The PDK used here is IHP SG13G2 with a modified .lib file: the timing, capacitance and power values were changed, while the .lef, .gds and wire RC files are unchanged. All results below are for the modified .lib, and differ from what the original PDK gives.

--- config.mk ---
export PLATFORM = ihp-sg13g2
export DESIGN_NAME = df_multiplier_c2
export DESIGN_NICKNAME = d
export VERILOG_FILES = /design/src/rtl/df_multiplier_c2.sv
export SDC_FILE = /design/constraint.sdc
export NUM_CORES = 1
export LEC_CHECK = 0
export BUFFER_PORTS_ARGS = -buffer_cell sg13g2_buf_1
export CAP_MARGIN = 0
export CORE_MARGIN = 25
export CORE_UTILIZATION = 62
export CTS_BUF_LIST = sg13g2_buf_16
export DETAILED_ROUTE_END_ITERATION = 16
export GPL_TIMING_DRIVEN = 0
export LIB_FILES = /design/modified/sg13g2_stdcell_typ_1p20V_25C.lib
export PLACE_DENSITY = 0.81
export SYNTH_ARGS = -nofsm -noshare
export SYNTH_HDL_FRONTEND = slang
export SYNTH_SLANG_ARGS = --single-unit
--- constraint.sdc ---
create_clock -name clk -period 4.2 [get_ports clk]
set_input_delay 0 -clock clk [delete_from_list [all_inputs] [get_ports clk]]
set_output_delay 0 -clock clk [all_outputs]
set_load 0.005 [all_outputs]
--- src/rtl/df_multiplier_c2.sv ---
// df_multiplier_c2
//   Multiplies an unsigned 8-bit sample by an 8-bit fractional coefficient
//   c/256. Five coefficient bits are fixed and three come from a code:
//   c = {0, coef[2], 0, coef[1], 1, coef[0], 1, 0}.
//   The product comes from a combinational shift-and-add reduction chain.
//   Only the upper byte of the product is registered.
//
// Ports
//   clk   in   1  system clock, rising edge
//   rst   in   1  synchronous active-high reset, clears out
//   coef  in   3  coefficient select code
//   data  in   8  unsigned input sample
//   out   out  8  registered floor(data * c / 256)
module df_multiplier_c2 (
  input  logic       clk,
  input  logic       rst,
  input  logic [2:0] coef,
  input  logic [7:0] data,
  output logic [7:0] out
);

  // Reduction chain. These arrays keep these names so simulation can probe them.
  logic [15:0] stage1 [0:4];
  logic [15:0] stage2 [0:3];
  logic [15:0] stage3 [0:2];
  logic [15:0] stage4 [0:1];
  logic [15:0] product;

  logic [7:0] out_d;
  logic [7:0] out_q;

  // Truncating scale back to the output width: keep product[15:8].
  // The largest product is 255 * 94, so bit 15 is always 0 and nothing is lost.
  function automatic logic [7:0] trunc_hi(input logic [15:0] p);
    logic [15:0] shifted;
    shifted  = p >> 8;
    trunc_hi = shifted[7:0];
  endfunction

  // Stage 1: partial products. The 8-bit sample is zero-extended to 16 bits before shifting.
  always_comb begin
    logic [15:0] d16;
    d16       = {8'h00, data};
    stage1[0] = d16 << 1;
    stage1[1] = coef[0] ? (d16 << 2) : 16'h0000;
    stage1[2] = d16 << 3;
    stage1[3] = coef[1] ? (d16 << 4) : 16'h0000;
    stage1[4] = coef[2] ? (d16 << 6) : 16'h0000;
  end

  // Stages 2-4: each stage adds its first two entries and passes the rest through.
  always_comb begin
    stage2[0] = stage1[0] + stage1[1];
    stage2[1] = stage1[2];
    stage2[2] = stage1[3];
    stage2[3] = stage1[4];

    stage3[0] = stage2[0] + stage2[1];
    stage3[1] = stage2[2];
    stage3[2] = stage2[3];

    stage4[0] = stage3[0] + stage3[1];
    stage4[1] = stage3[2];

    product   = stage4[0] + stage4[1];
  end

  // Output register boundary
  always_comb begin
    out_d = trunc_hi(product);
  end

  always_ff @(posedge clk) begin
    if (rst) begin
      out_q <= 8'h00;
    end else begin
      out_q <= out_d;
    end
  end

  assign out = out_q;

endmodule

--- ihp-sg13g2_excerpts/config.mk ---
# Some lines of ihp-sg13g2/config.mk
# A value set with ?= is a default, which the design's own settings replace.
export DONT_USE_CELLS += \
sg13g2_lgcp_1 \
sg13g2_sighold \
sg13g2_slgcp_1 \
sg13g2_dfrbp_2
export IO_PLACER_V ?= Metal2
export IO_PLACER_H ?= Metal3
export CORE_MARGIN ?= 17.5
export PLACE_DENSITY ?= 0.65
export MIN_ROUTING_LAYER    ?= Metal2
export MAX_ROUTING_LAYER    ?= Metal5
--- ihp-sg13g2_excerpts/tech.lef ---
# Some lines of ihp-sg13g2/lef/sg13g2_tech.lef
LAYER Metal2
  TYPE ROUTING ;
  DIRECTION VERTICAL ;
  PITCH 0.48 ;
  WIDTH 0.20 ;
END Metal2
LAYER Metal3
  TYPE ROUTING ;
  DIRECTION HORIZONTAL ;
  PITCH 0.42 ;
  WIDTH 0.20 ;
END Metal3
LAYER Metal4
  TYPE ROUTING ;
  DIRECTION VERTICAL ;
  PITCH 0.48 ;
  WIDTH 0.20 ;
END Metal4
LAYER Metal5
  TYPE ROUTING ;
  DIRECTION HORIZONTAL ;
  PITCH 0.42 ;
  WIDTH 0.20 ;
END Metal5
# Some lines of ihp-sg13g2/lef/sg13g2_stdcell.lef
SITE CoreSite
  CLASS CORE ;
  SIZE 0.48 BY 3.78 ;
END CoreSite
--- ihp-sg13g2_excerpts/setRC.tcl ---
# Some lines of ihp-sg13g2/setRC.tcl
# kohm/um and pF/um, for estimates until the routed wires are extracted.
set_layer_rc -layer Metal2 -resistance 2.53519E-03 -capacitance 1.69121E-04
set_layer_rc -layer Metal3 -resistance 1.54329E-03 -capacitance 1.82832E-04
set_layer_rc -layer Metal4 -resistance 6.31424E-04 -capacitance 1.66454E-04
set_layer_rc -layer Metal5 -resistance 6.84051E-04 -capacitance 8.57431E-05
set_wire_rc -signal -resistance 2.07259E-03 -capacitance 1.73072E-04
set_wire_rc -clock -resistance 2.48603E-03 -capacitance 1.44812E-04
--- ihp-sg13g2_excerpts/modified/cells.lib ---
/* modified .lib: these are not the original PDK's values */
/* An excerpt, not the whole library; the values are the modified ones that the flow read. It holds,
   for a selection of cell families, the type with the most total area after synthesis of run 1.
   Some cells of the worst setup path after layout of run 1 are included. Delay tables are given for
   some arcs of that path, cut to the rows and columns near its slews and loads. Of an arc's
   conditions, only those that set its delay on the path are kept. The other tables are samples, cut
   to their first index points. Everything else is left out. */
/* /design/modified/sg13g2_stdcell_typ_1p20V_25C.lib (modified) */
library (sg13g2_stdcell_typ_1p20V_25C) {
  delay_model : table_lookup;
  capacitive_load_unit (1,pf);
  leakage_power_unit : "1pW";
  time_unit : "1ns";
  voltage_unit : "1V";
  nom_voltage : 1.2;
  power_lut_template (POWER_7x7ds1) {
    variable_1 : input_transition_time;
    variable_2 : total_output_net_capacitance;
  }
  lu_table_template (TIMING_DELAY_7x7ds1) {
    variable_1 : input_net_transition;
    variable_2 : total_output_net_capacitance;
  }
  power_lut_template (passive_POWER_7x1ds1) {
    variable_1 : input_transition_time;
  }
  cell (sg13g2_a21oi_1) {
    area : 9.072;
    cell_leakage_power : 178.584;
    pin (Y) {
      direction : "output";
      function : "!((A1*A2)+B1)";
      max_capacitance : 0.3;
      timing () {
        related_pin : "A1";
        timing_sense : negative_unate;
        timing_type : combinational;
        cell_fall (TIMING_DELAY_7x7ds1) {
          index_1 ("0.0186, 0.0966, 0.174");
          index_2 ("0.001, 0.0234");
          values ( \
            "0.0568616, 0.193359", \
            "0.0988309, 0.253853", \
            "0.125087, 0.30706" \
          );
        }
      }
    }
    pin (A1) {
      direction : "input";
      capacitance : 0.0030742;
    }
    pin (A2) {
      direction : "input";
      capacitance : 0.00311048;
    }
    pin (B1) {
      direction : "input";
      capacitance : 0.00293586;
    }
  }
  cell (sg13g2_and2_1) {
    area : 9.072;
    cell_leakage_power : 136.234;
    pin (X) {
      direction : "output";
      function : "(A*B)";
      max_capacitance : 0.3;
      timing () {
        related_pin : "A";
        timing_sense : positive_unate;
        timing_type : combinational;
        cell_rise (TIMING_DELAY_7x7ds1) {
          index_1 ("0.0186, 0.0966, 0.174");
          index_2 ("0.001, 0.0234, 0.039");
          values ( \
            "0.0888387, 0.18101, 0.239572", \
            "0.131973, 0.225448, 0.283908", \
            "0.160279, 0.254861, 0.313624" \
          );
        }
      }
    }
    pin (A) {
      direction : "input";
      capacitance : 0.00292394;
    }
    pin (B) {
      direction : "input";
      capacitance : 0.00291654;
    }
  }
  cell (sg13g2_buf_1) {
    area : 7.2576;
    cell_leakage_power : 124.658;
    pin (X) {
      direction : "output";
      function : "A";
      max_capacitance : 0.3;
    }
    pin (A) {
      direction : "input";
      capacitance : 0.00233129;
    }
  }
  cell (sg13g2_buf_2) {
    area : 9.072;
    pin (X) {
      direction : "output";
      function : "A";
      max_capacitance : 0.6;
      timing () {
        related_pin : "A";
        timing_sense : positive_unate;
        timing_type : combinational;
        cell_rise (TIMING_DELAY_7x7ds1) {
          index_1 ("0.174, 0.3294");
          index_2 ("0.001, 0.0468");
          values ( \
            "0.138925, 0.224706", \
            "0.180295, 0.271066" \
          );
        }
      }
    }
    pin (A) {
      direction : "input";
      capacitance : 0.00269784;
    }
  }
  cell (sg13g2_dfrbpq_1) {
    area : 48.9888;
    cell_leakage_power : 571.778;
    pin (Q) {
      direction : "output";
      function : "IQ";
      max_capacitance : 0.3;
      timing () {
        related_pin : "CLK";
        timing_sense : non_unate;
        timing_type : rising_edge;
        cell_rise (TIMING_DELAY_7x7ds1) {
          index_1 ("0.0186, 0.0966, 0.174");
          index_2 ("0.001, 0.0234, 0.039");
          values ( \
            "0.200079, 0.283592, 0.339036", \
            "0.24817, 0.332419, 0.388012", \
            "0.281027, 0.36512, 0.420699" \
          );
        }
      }
    }
    pin (CLK) {
      direction : "input";
      capacitance : 0.00227114;
      internal_power () {
        rise_power (passive_POWER_7x1ds1) {
          index_1 ("0.0186, 0.0966");
          values ( \
            "0.00972118, 0.00938124" \
          );
        }
      }
    }
    pin (D) {
      direction : "input";
      capacitance : 0.00116409;
    }
    pin (RESET_B) {
      direction : "input";
      capacitance : 0.00417106;
    }
    ff (IQ,IQN) {
      clear : "RESET_B'";
      clocked_on : "CLK";
      next_state : "D";
    }
  }
  cell (sg13g2_inv_1) {
    area : 5.4432;
    cell_leakage_power : 64.2633;
    pin (Y) {
      direction : "output";
      function : "!(A)";
      max_capacitance : 0.3;
      timing () {
        related_pin : "A";
        timing_sense : negative_unate;
        timing_type : combinational;
        cell_rise (TIMING_DELAY_7x7ds1) {
          index_1 ("0.0186, 0.0966");
          index_2 ("0.001, 0.0234");
          values ( \
            "0.0252946, 0.104423", \
            "0.0489951, 0.156676" \
          );
        }
      }
    }
    pin (A) {
      direction : "input";
      capacitance : 0.00266673;
    }
  }
  cell (sg13g2_mux2_1) {
    area : 18.144;
    cell_leakage_power : 411.386;
    pin (X) {
      direction : "output";
      function : "(!S*A0)+(S*A1)";
      max_capacitance : 0.3;
      timing () {
        related_pin : "A0";
        timing_sense : positive_unate;
        timing_type : combinational;
        cell_rise (TIMING_DELAY_7x7ds1) {
          index_1 ("0.0186, 0.0966");
          index_2 ("0.001, 0.0234, 0.039");
          values ( \
            "0.104979, 0.198819, 0.257803", \
            "0.152169, 0.246451, 0.305563" \
          );
        }
      }
    }
    pin (A0) {
      direction : "input";
      capacitance : 0.00244688;
    }
    pin (A1) {
      direction : "input";
      capacitance : 0.00253846;
    }
    pin (S) {
      direction : "input";
      capacitance : 0.00444427;
    }
  }
  cell (sg13g2_nand2_1) {
    area : 7.2576;
    cell_leakage_power : 128.368;
    pin (Y) {
      direction : "output";
      function : "!(A*B)";
      max_capacitance : 0.3;
      timing () {
        related_pin : "A";
        timing_sense : negative_unate;
        timing_type : combinational;
        cell_rise (TIMING_DELAY_7x7ds1) {
          index_1 ("0.0186, 0.0966, 0.174");
          index_2 ("0.001, 0.0234, 0.039");
          values ( \
            "0.0306693, 0.117261, 0.17563", \
            "0.0590026, 0.174843, 0.235293", \
            "0.0731421, 0.220466, 0.288136" \
          );
        }
      }
    }
    pin (A) {
      direction : "input";
      capacitance : 0.00279935;
    }
    pin (B) {
      direction : "input";
      capacitance : 0.00288878;
    }
  }
  cell (sg13g2_nor2_1) {
    area : 7.2576;
    cell_leakage_power : 113.605;
    pin (Y) {
      direction : "output";
      function : "!(A+B)";
      max_capacitance : 0.3;
    }
    pin (A) {
      direction : "input";
      capacitance : 0.00279743;
    }
    pin (B) {
      direction : "input";
      capacitance : 0.00268554;
    }
  }
  cell (sg13g2_nor4_2) {
    area : 21.7728;
    pin (Y) {
      direction : "output";
      function : "!(A+B+C+D)";
      max_capacitance : 0.6;
      timing () {
        related_pin : "A";
        timing_sense : negative_unate;
        timing_type : combinational;
        cell_rise (TIMING_DELAY_7x7ds1) {
          index_1 ("0.0186, 0.0966, 0.174");
          index_2 ("0.001, 0.0468");
          values ( \
            "0.164582, 0.571449", \
            "0.202257, 0.609938", \
            "0.226905, 0.638848" \
          );
        }
      }
    }
    pin (A) {
      direction : "input";
      capacitance : 0.00529817;
    }
    pin (B) {
      direction : "input";
      capacitance : 0.00525979;
    }
    pin (C) {
      direction : "input";
      capacitance : 0.0052183;
    }
    pin (D) {
      direction : "input";
      capacitance : 0.00509125;
    }
  }
  cell (sg13g2_o21ai_1) {
    area : 9.072;
    cell_leakage_power : 198.825;
    pin (Y) {
      direction : "output";
      function : "!((A1+A2)*B1)";
      max_capacitance : 0.3;
      timing () {
        related_pin : "B1";
        timing_sense : negative_unate;
        timing_type : combinational;
        when : "(!A1 * A2)";
        cell_fall (TIMING_DELAY_7x7ds1) {
          index_1 ("0.0186, 0.0966");
          index_2 ("0.001, 0.0234");
          values ( \
            "0.0613703, 0.252096", \
            "0.103151, 0.331459" \
          );
        }
      }
      internal_power () {
        related_pin : "B1";
        rise_power (POWER_7x7ds1) {
          index_1 ("0.0186, 0.0966");
          index_2 ("0.001, 0.0234");
          values ( \
            "0.00188149, 0.00245205", \
            "0.0017111, 0.00218983" \
          );
        }
      }
    }
    pin (A1) {
      direction : "input";
      capacitance : 0.00293325;
    }
    pin (A2) {
      direction : "input";
      capacitance : 0.00290632;
    }
    pin (B1) {
      direction : "input";
      capacitance : 0.00279238;
    }
  }
  cell (sg13g2_or3_1) {
    area : 12.7008;
    cell_leakage_power : 176.788;
    pin (X) {
      direction : "output";
      function : "(A+B+C)";
      max_capacitance : 0.3;
      timing () {
        related_pin : "A";
        timing_sense : positive_unate;
        timing_type : combinational;
        cell_rise (TIMING_DELAY_7x7ds1) {
          index_1 ("0.174, 0.3294");
          index_2 ("0.001, 0.0234");
          values ( \
            "0.186535, 0.283312", \
            "0.243664, 0.344043" \
          );
        }
      }
    }
    pin (A) {
      direction : "input";
      capacitance : 0.00282771;
    }
    pin (B) {
      direction : "input";
      capacitance : 0.00275512;
    }
    pin (C) {
      direction : "input";
      capacitance : 0.00261936;
    }
  }
  cell (sg13g2_tiehi) {
    area : 7.2576;
    cell_leakage_power : 83.6152;
    pin (L_HI) {
      direction : "output";
      function : "1";
    }
  }
  cell (sg13g2_xnor2_1) {
    area : 14.5152;
    cell_leakage_power : 216.191;
    pin (Y) {
      direction : "output";
      function : "!(A^B)";
      max_capacitance : 0.3;
      timing () {
        related_pin : "A";
        timing_sense : positive_unate;
        timing_type : combinational;
        when : "B";
        cell_rise (TIMING_DELAY_7x7ds1) {
          index_1 ("0.174, 0.3294, 0.6408, 1.263");
          index_2 ("0.001, 0.0234, 0.039");
          values ( \
            "0.253963, 0.396213, 0.484803", \
            "0.31615, 0.462895, 0.551529", \
            "0.402078, 0.563161, 0.65139", \
            "0.514767, 0.701134, 0.79248" \
          );
        }
      }
      timing () {
        related_pin : "A";
        timing_sense : non_unate;
        timing_type : combinational;
        cell_rise (TIMING_DELAY_7x7ds1) {
          index_1 ("0.174, 0.3294, 0.6408");
          index_2 ("0.001, 0.0234, 0.039");
          values ( \
            "0.201066, 0.500125, 0.685009", \
            "0.247416, 0.599889, 0.796649", \
            "0.305868, 0.760221, 0.987674" \
          );
        }
      }
      internal_power () {
        related_pin : "B";
        rise_power (POWER_7x7ds1) {
          index_1 ("0.0186, 0.0966, 0.174");
          index_2 ("0.001, 0.0234");
          values ( \
            "0.00867058, 0.00863454", \
            "0.00830304, 0.00847488", \
            "0.00830912, 0.00849008" \
          );
        }
      }
    }
    pin (A) {
      direction : "input";
      capacitance : 0.0059591;
    }
    pin (B) {
      direction : "input";
      capacitance : 0.00539361;
    }
  }
}
# results with the modified .lib
# Use of the excerpt's cells after synthesis of run 1
# synth_cell_usage
cell,n,total_area_um2
xnor2_1,26,377.4
dfrbpq_1,7,342.9
o21ai_1,25,226.8
nor2_1,25,181.4
a21oi_1,19,172.4
nand2_1,22,159.7
buf_1,16,116.1
and2_1,11,99.8
mux2_1,3,54.4
or3_1,4,50.8
inv_1,8,43.5
nor4_2,2,43.5
buf_2,2,18.1
tiehi,1,7.3
other types (16),99,1081.1
all cells,270,2975.3

# Cell delays on the worst setup path of the routed design of run 1
# Loads are pin plus wire capacitance. Wire resistance can move a delay away from a plain table lookup.
# layout_path_start
path_type,input to register
port_arrival_ns,0.0000
# layout_path_arcs
cell,arc,edges,wire_delay_in_ns,in_slew_ns,fanout,load_pF,arc_delay_ns,t_out_ns
buf_1,A->X,rise->rise,0.0000,0.0001,6,0.0376,0.1731,0.1731
xnor2_1,B->Y,rise->rise,0.0006,0.1869,1,0.0074,0.2924,0.4661
xnor2_1,A->Y,rise->rise,0.0000,0.2353,1,0.0050,0.3045,0.7707
buf_2,A->X,rise->rise,0.0000,0.1879,4,0.0195,0.1773,0.9480
o21ai_1,B1->Y,rise->fall,0.0001,0.0646,1,0.0040,0.1142,1.0622
a221oi_1,A2->Y,fall->rise,0.0000,0.1000,3,0.0153,0.3999,1.4621
xnor2_1,A->Y,rise->rise,0.0002,0.3654,2,0.0129,0.4474,1.9097
xor2_1,B->X,rise->rise,0.0001,0.3478,3,0.0131,0.4722,2.3820
or3_1,A->X,rise->rise,0.0001,0.3234,2,0.0086,0.2752,2.6573
a21o_1,A2->X,rise->rise,0.0001,0.0750,2,0.0101,0.1978,2.8552
a21oi_1,A1->Y,rise->fall,0.0001,0.0786,3,0.0150,0.1834,3.0387
nor4_2,A->Y,fall->rise,0.0002,0.1735,2,0.0074,0.2841,3.3230
nor2_1,A->Y,rise->fall,0.0000,0.2077,1,0.0061,0.1383,3.4613
nor4_2,C->Y,fall->rise,0.0001,0.0912,1,0.0038,0.1928,3.6542
# layout_path_end
arrival_ns,3.6542
t_required_ns,4.1390
slack_ns,0.4848

# results with the modified .lib
==> run metrics, run 1 <==
status completed; max reg flops 7; Distinct cells, synth 30; first-pass GRT wire length 10900 µm; Die W 119 µm; ports placed on the boundary 21; first drt pass iteration count 4; CTS Sinks 7; Crit. Startpoint data[4]; crit-path most repeated cell xnor2_1; hold path start rst; cell count after synthesis 270; CP Class in -> reg; dpl cells 305; fmax 269 MHz; GRT Overall Usage 6.54%; Tmin final 3.72 ns; largest net degree at the start of global routing 9; filler cell count 224; Tcrit/Tclk final 88.5%; # DRC 0; dpl hpwl 5390 µm; Root Driver buf_16; Worst Max-Slew Pin Slew 0.688 ns; Hold Vio Cnt, Final 0; htree depth 1; CP arrival 3.65 ns; Hold Path Class in -> reg; die area 0.0142 mm²; Worst Path Buf+Inv 2; vias in the first global route 1951; Synth Area per Inst 11.0 µm²; Initial Utilization 67.5%; PD cells 117 mW/mm²; core area 0.00441 mm²; total CTS buffers 3; RSZ-0062 raised after global routing no; max incr delay on CP 0.47 ns; flops & latches, synth 7; Required @ worst endpoint 4.14 ns; # nets final 327; Yosys top cell area share 12.7%; CTS max path bufs 2; dpl cell area 0.00323 mm²; Fin Hold WS 0.201 ns; top cells by area, synth xnor2_1 (13%), dfrbpq_1 (12%), o21ai_1 (7.6%); Max-Cap Viols 0; max_slew headroom 72.5%; num rows 17; setup violators final 0; Antenna Diode Count 0; Max VDD drop 0.485 mV; initial antenna violation count 0; ANT nets after route 0; Overall Power 0.398 mW; Final Max Tran Viols 0; Leakage 109 nW; post-route cell area 0.00341 mm²; Max FO, Critical Path 6; post-synth top area cell xnor2_1; Syn-to-layout area delta 14.5%; Die Span Y 119 µm; Seq/Total Area, Yosys 11.5%; TritonCTS clock tree done; initial DRC count 161; tapcell count 0; Worst-path clk slew 0.02 ns; Vias/cell 6.54; CP max stage cell xor2_1; Congestion Overflow GR 0; pins over their fanout limit 0; post-route insts no fill 313; routed len/inst 21.0 µm; Crit path max-delay family XOR/XNOR gates; total number of vias 2046; Worst setup SP type primary input; CP endpoint kind flop; YS warnings 1; WL final 6570 µm; proportion of layout cells with a drive suffix above 1 3.51%; GPL Wtd Cong 0.500; critical-path cell list buf_1 -> xnor2_1 -> xnor2_1 -> buf_2 -> o21ai_1 -> a221oi_1 -> xnor2_1 -> xor2_1 -> or3_1 -> a21o_1 -> a21oi_1 -> nor4_2 -> nor2_1 -> nor4_2; PortBufs 13; cell area after synthesis 0.00298 mm²; post-route setup TNS 0 ns
synth_stat cells:
master,number
nor3_1,16
buf_8,1
a221oi_1,10
and3_1,2
dfrbpq_1,7
nand2b_1,13
nor2b_1,10
nor4_1,4
or2_1,3
tielo,1
nand3b_1,5
nand4_1,4
a21oi_1,19
nand3_1,8
nor2_1,25
a22oi_1,8
xor2_1,5
or3_1,4
tiehi,1
nor4_2,2
inv_1,8
buf_2,2
mux2_1,3
buf_1,16
a21o_1,8
and2_1,11
xnor2_1,26
and4_1,1
nand2_1,22
o21ai_1,25
cell usage in the layout (no fill, tap or decap), drive strengths merged:
cell type and n:
nor4 6, nand3 8, a22oi 8, mux2 3, nand2 22, dfrbpq 7, tiehi 7, nor2 25
and4 1, or2 3, o21ai 25, nand2b 13, xnor2 26, a221oi 10, a21o 8, inv 9
buf 55, or3 4, nand3b 5, and3 2, tielo 1, nor2b 10, and2 11, xor2 5
a21oi 19, nor3 16, nand4 4
path summary, 6_finish.rpt:
path,end,slack (ns),cells past startpoint
setup / recovery,out[6]$_SDFF_PP0_,0.48,14
hold / removal,out[0]$_SDFF_PP0_,0.20,2
per-stage QoR:
stage | setup WS [ns] | util (%)
finish | 0.485 | 77.2
global route | 0.0764 | 77.2
CTS | 0.384 | 76.4
detailed placement | 0.234 | 73.2
global placement | 0.347 | 70.6
floorplan | 0.902 | -
cell type report:
class,instances,area (µm²),share of cell area [%]
buffer,19,158,4.64
clock buffer,3,136,4.00
clock inverter,1,5.44,0.160
inverter,8,43.5,1.28
multi-input combinational,234,2420,71.0
sequential,7,343,10.1
tie,8,58.1,1.70
timing repair buffer,33,245,7.19
cells by family after synthesis:
logic type / share of synthesized area, %
compound gates: 24.6
xor+xnor: 15.1
buf+inv: 6.77
flops: 11.5
mux: 1.83
other cells: 0.488
simple gates: 39.6
timing repair:
item                                    4_1_cts  5_1_grt
setup buffers                                 0        4
hold buffers                                  0        0
endpoints found under the setup margin        0        2
gates resized for setup                       0        0
endpoints found under the hold margin         0        0
report_power, final:
part | switching (mW) | internal, mW
Sequential | 0.00217 | 0.0995
Clock | 0.0252 | 0.0732
Combinational | 0.116 | 0.0825
Total | 0.143 | 0.255
layer usage:
metal | GRT usage (%) | up-vias | routed length, µm
Metal2 | 15.9 | 935 | 3060
Metal4 | 0 | 0 | 346
Metal5 | 0 | - | 0
Metal3 | 10.8 | 73 | 3160
Metal1 | - | 1038 | -
Power figures use the tool's default switching activity.
==> run 2, diff against run 1 <==
--- a/config.mk
+++ b/config.mk
@@ -5,15 +5,16 @@
 export SDC_FILE = /design/constraint.sdc
 export NUM_CORES = 1
 export LEC_CHECK = 0
+export ABC_AREA = 1
 export BUFFER_PORTS_ARGS = -buffer_cell sg13g2_buf_1
 export CAP_MARGIN = 0
-export CORE_MARGIN = 25
-export CORE_UTILIZATION = 62
+export CORE_MARGIN = 20
+export CORE_UTILIZATION = 61
 export CTS_BUF_LIST = sg13g2_buf_16
 export DETAILED_ROUTE_END_ITERATION = 16
 export GPL_TIMING_DRIVEN = 0
 export LIB_FILES = /design/modified/sg13g2_stdcell_typ_1p20V_25C.lib
-export PLACE_DENSITY = 0.81
+export PLACE_DENSITY = 0.8
 export SYNTH_ARGS = -nofsm -noshare
 export SYNTH_HDL_FRONTEND = slang
 export SYNTH_SLANG_ARGS = --single-unit
# results with the modified .lib
==> run 2 against run 1 <==
Sequential cell count did not move. First-iteration DRC count shrank 44%. Global-route usage increased by 0.39 points. Die area decreased by 20%. Critical path type unchanged.
==> run metrics, run 2 <==
Post-CTS Setup Inserts 0; Tmin final 2.52 ns; flops & latches, synth 7; # nets final 345; CP max stage cell xnor2_1; CP arrival 2.48 ns; post-route setup TNS 0 ns; routed len/inst 14.9 µm; Synth top cells by count nand2_1 (103), inv_1 (52), nand3_1 (41), nor2_1 (19), a21oi_1 (17); RSZ-0062 raised after global routing no; Congestion Overflow GR 0; post-route cell area 0.00304 mm²; crit-path most repeated cell inv_1; Yosys top cell area share 27.5%; Post-CTS Hold Fix Bufs 0; critical-path cell list buf_1 -> inv_4 -> o21ai_1 -> o21ai_1 -> xnor2_1 -> nor2_1 -> inv_1 -> nor2_1 -> inv_1 -> nand2_1 -> nor2_1 -> inv_1 -> nand2_2 -> inv_1 -> nand3_1 -> nand2_1 -> nand2_1 -> a21oi_1; largest net degree at the start of global routing 9; Hold Path Class in -> reg; initial antenna violation count 0; Util after Layout 75.9%; Distinct cells, synth 28; first drt pass iteration count 4; most common cell after layout, fill and taps aside nand2_1; GRT Overall Usage 6.93%; Leakage 105 nW; register area 343 µm²; htree depth 1; dpl cells 327; CTS max path bufs 2; filler cell count 224; Syn-to-layout area delta 11.9%; ports placed on the boundary 21; Final Max Tran Viols 0; vias in the first global route 1701; Required @ worst endpoint 4.15 ns; pins over their fanout limit 0; post-route insts no fill 331; Crit path max-delay family simple AND/OR/NAND/NOR gates; Max VDD drop 1.05 mV; YS warnings 1; total number of vias 1726; Synth Area per Inst 9.00 µm²; Synth Flop Type dfrbpq_1; PD cells 106 mW/mm²; ANT nets after route 0; status completed; setup violators final 0; WL Metal3 1800 µm; most frequent cells in the layout nand2_1 (103), inv_1 (53), nand3_1 (41), buf_1 (20), nor2_1 (19); # DRC 0; Antenna Diode Count 0; num rows 16; CP endpoint kind flop; Die W 107 µm; core area 0.00401 mm²; wl on Metal2 2930 µm; post-synth top area cell nand2_1; dpl cell area 0.00290 mm²; CP Class in -> reg; cell count after synthesis 302; total CTS buffers 3; area occupied by multi-input gates 0.00199 mm²; Worst Max-Slew Pin Slew 0.307 ns; max_slew headroom 87.8%; Max FO, Critical Path 7; cell area after synthesis 0.00272 mm²; Max-Cap Viols 0; dpl hpwl 4160 µm; die area 0.0114 mm²; proportion of layout cells with a drive suffix above 1 10.6%; Worst-path clk slew 0.02 ns; max incr delay on CP 0.30 ns; Die Span Y 107 µm; Metal4 routed WL 207 µm; Root Driver buf_16; Tcrit/Tclk final 60.1%; fmax 396 MHz; Resized cells post-CTS 0; initial DRC count 90; tapcell count 0; Hold Vio Cnt, Final 0; CTS Sinks 7; PortBufs 19; Initial Utilization 67.8%; most numerous cell in the Yosys netlist nand2_1; Seq/Total Area, Yosys 12.6%; GPL Wtd Cong 0.468; TritonCTS clock tree done; first-pass GRT wire length 9200 µm; Worst setup SP type primary input; WL final 4940 µm; Worst Path Buf+Inv 6; Overall Power 0.322 mW; max reg flops 7; top cells by area, synth nand2_1 (28%), nand3_1 (14%), dfrbpq_1 (13%); Vias/cell 5.21
[run 2: metrics by stage]
| stage | setup slack (ns) | hold WS, ns |
|---|---|---|
| detailed placement | 1.58 | 0.168 |
| global placement | 1.65 | 0.164 |
| global route | 1.36 | 0.0565 |
| finish | 1.68 | 0.0322 |
| floorplan | 2.15 | 0.0707 |
| CTS | 1.72 | 0.0301 |
[run 2: path summary, 6_finish.rpt]
check                from  depth (start not counted)  slack (ns)           endpoint
setup / recovery  data[4]                         18        1.68  out[6]$_SDFF_PP0_
hold / removal        rst                          2        0.03  out[3]$_SDFF_PP0_
[run 2: where the power goes]
group          internal, mW  total (mW)  switching, mW
Sequential           0.0937      0.0950        0.00129
Clock                0.0732      0.0971         0.0239
Combinational        0.0423       0.130         0.0879
[run 2: metal layers]
metal   track usage (%)  up-vias  share of wire [%]
Metal2             20.2      695                 59
Metal4                0        0                4.2
Metal3             9.01       48                 36
Metal1                -      983                  -
Metal5                0        -                  0
[run 2: cell families after synthesis]
logic type      after synthesis  share of synthesized area, %
simple gates                198                          59.7
buf+inv                      60                          13.6
compound gates               33                          12.4
flops                         7                          12.6
xor+xnor                      2                          1.07
other cells                   2                         0.534
[run 2: layout make-up]
class / instances / share of cell area [%]
buffer: 1 / 0.239
clock buffer: 3 / 4.47
clock inverter: 1 / 0.179
tie: 8 / 1.91
inverter: 59 / 11.9
sequential: 7 / 11.3
multi-input combinational: 233 / 65.5
timing repair buffer: 19 / 4.53
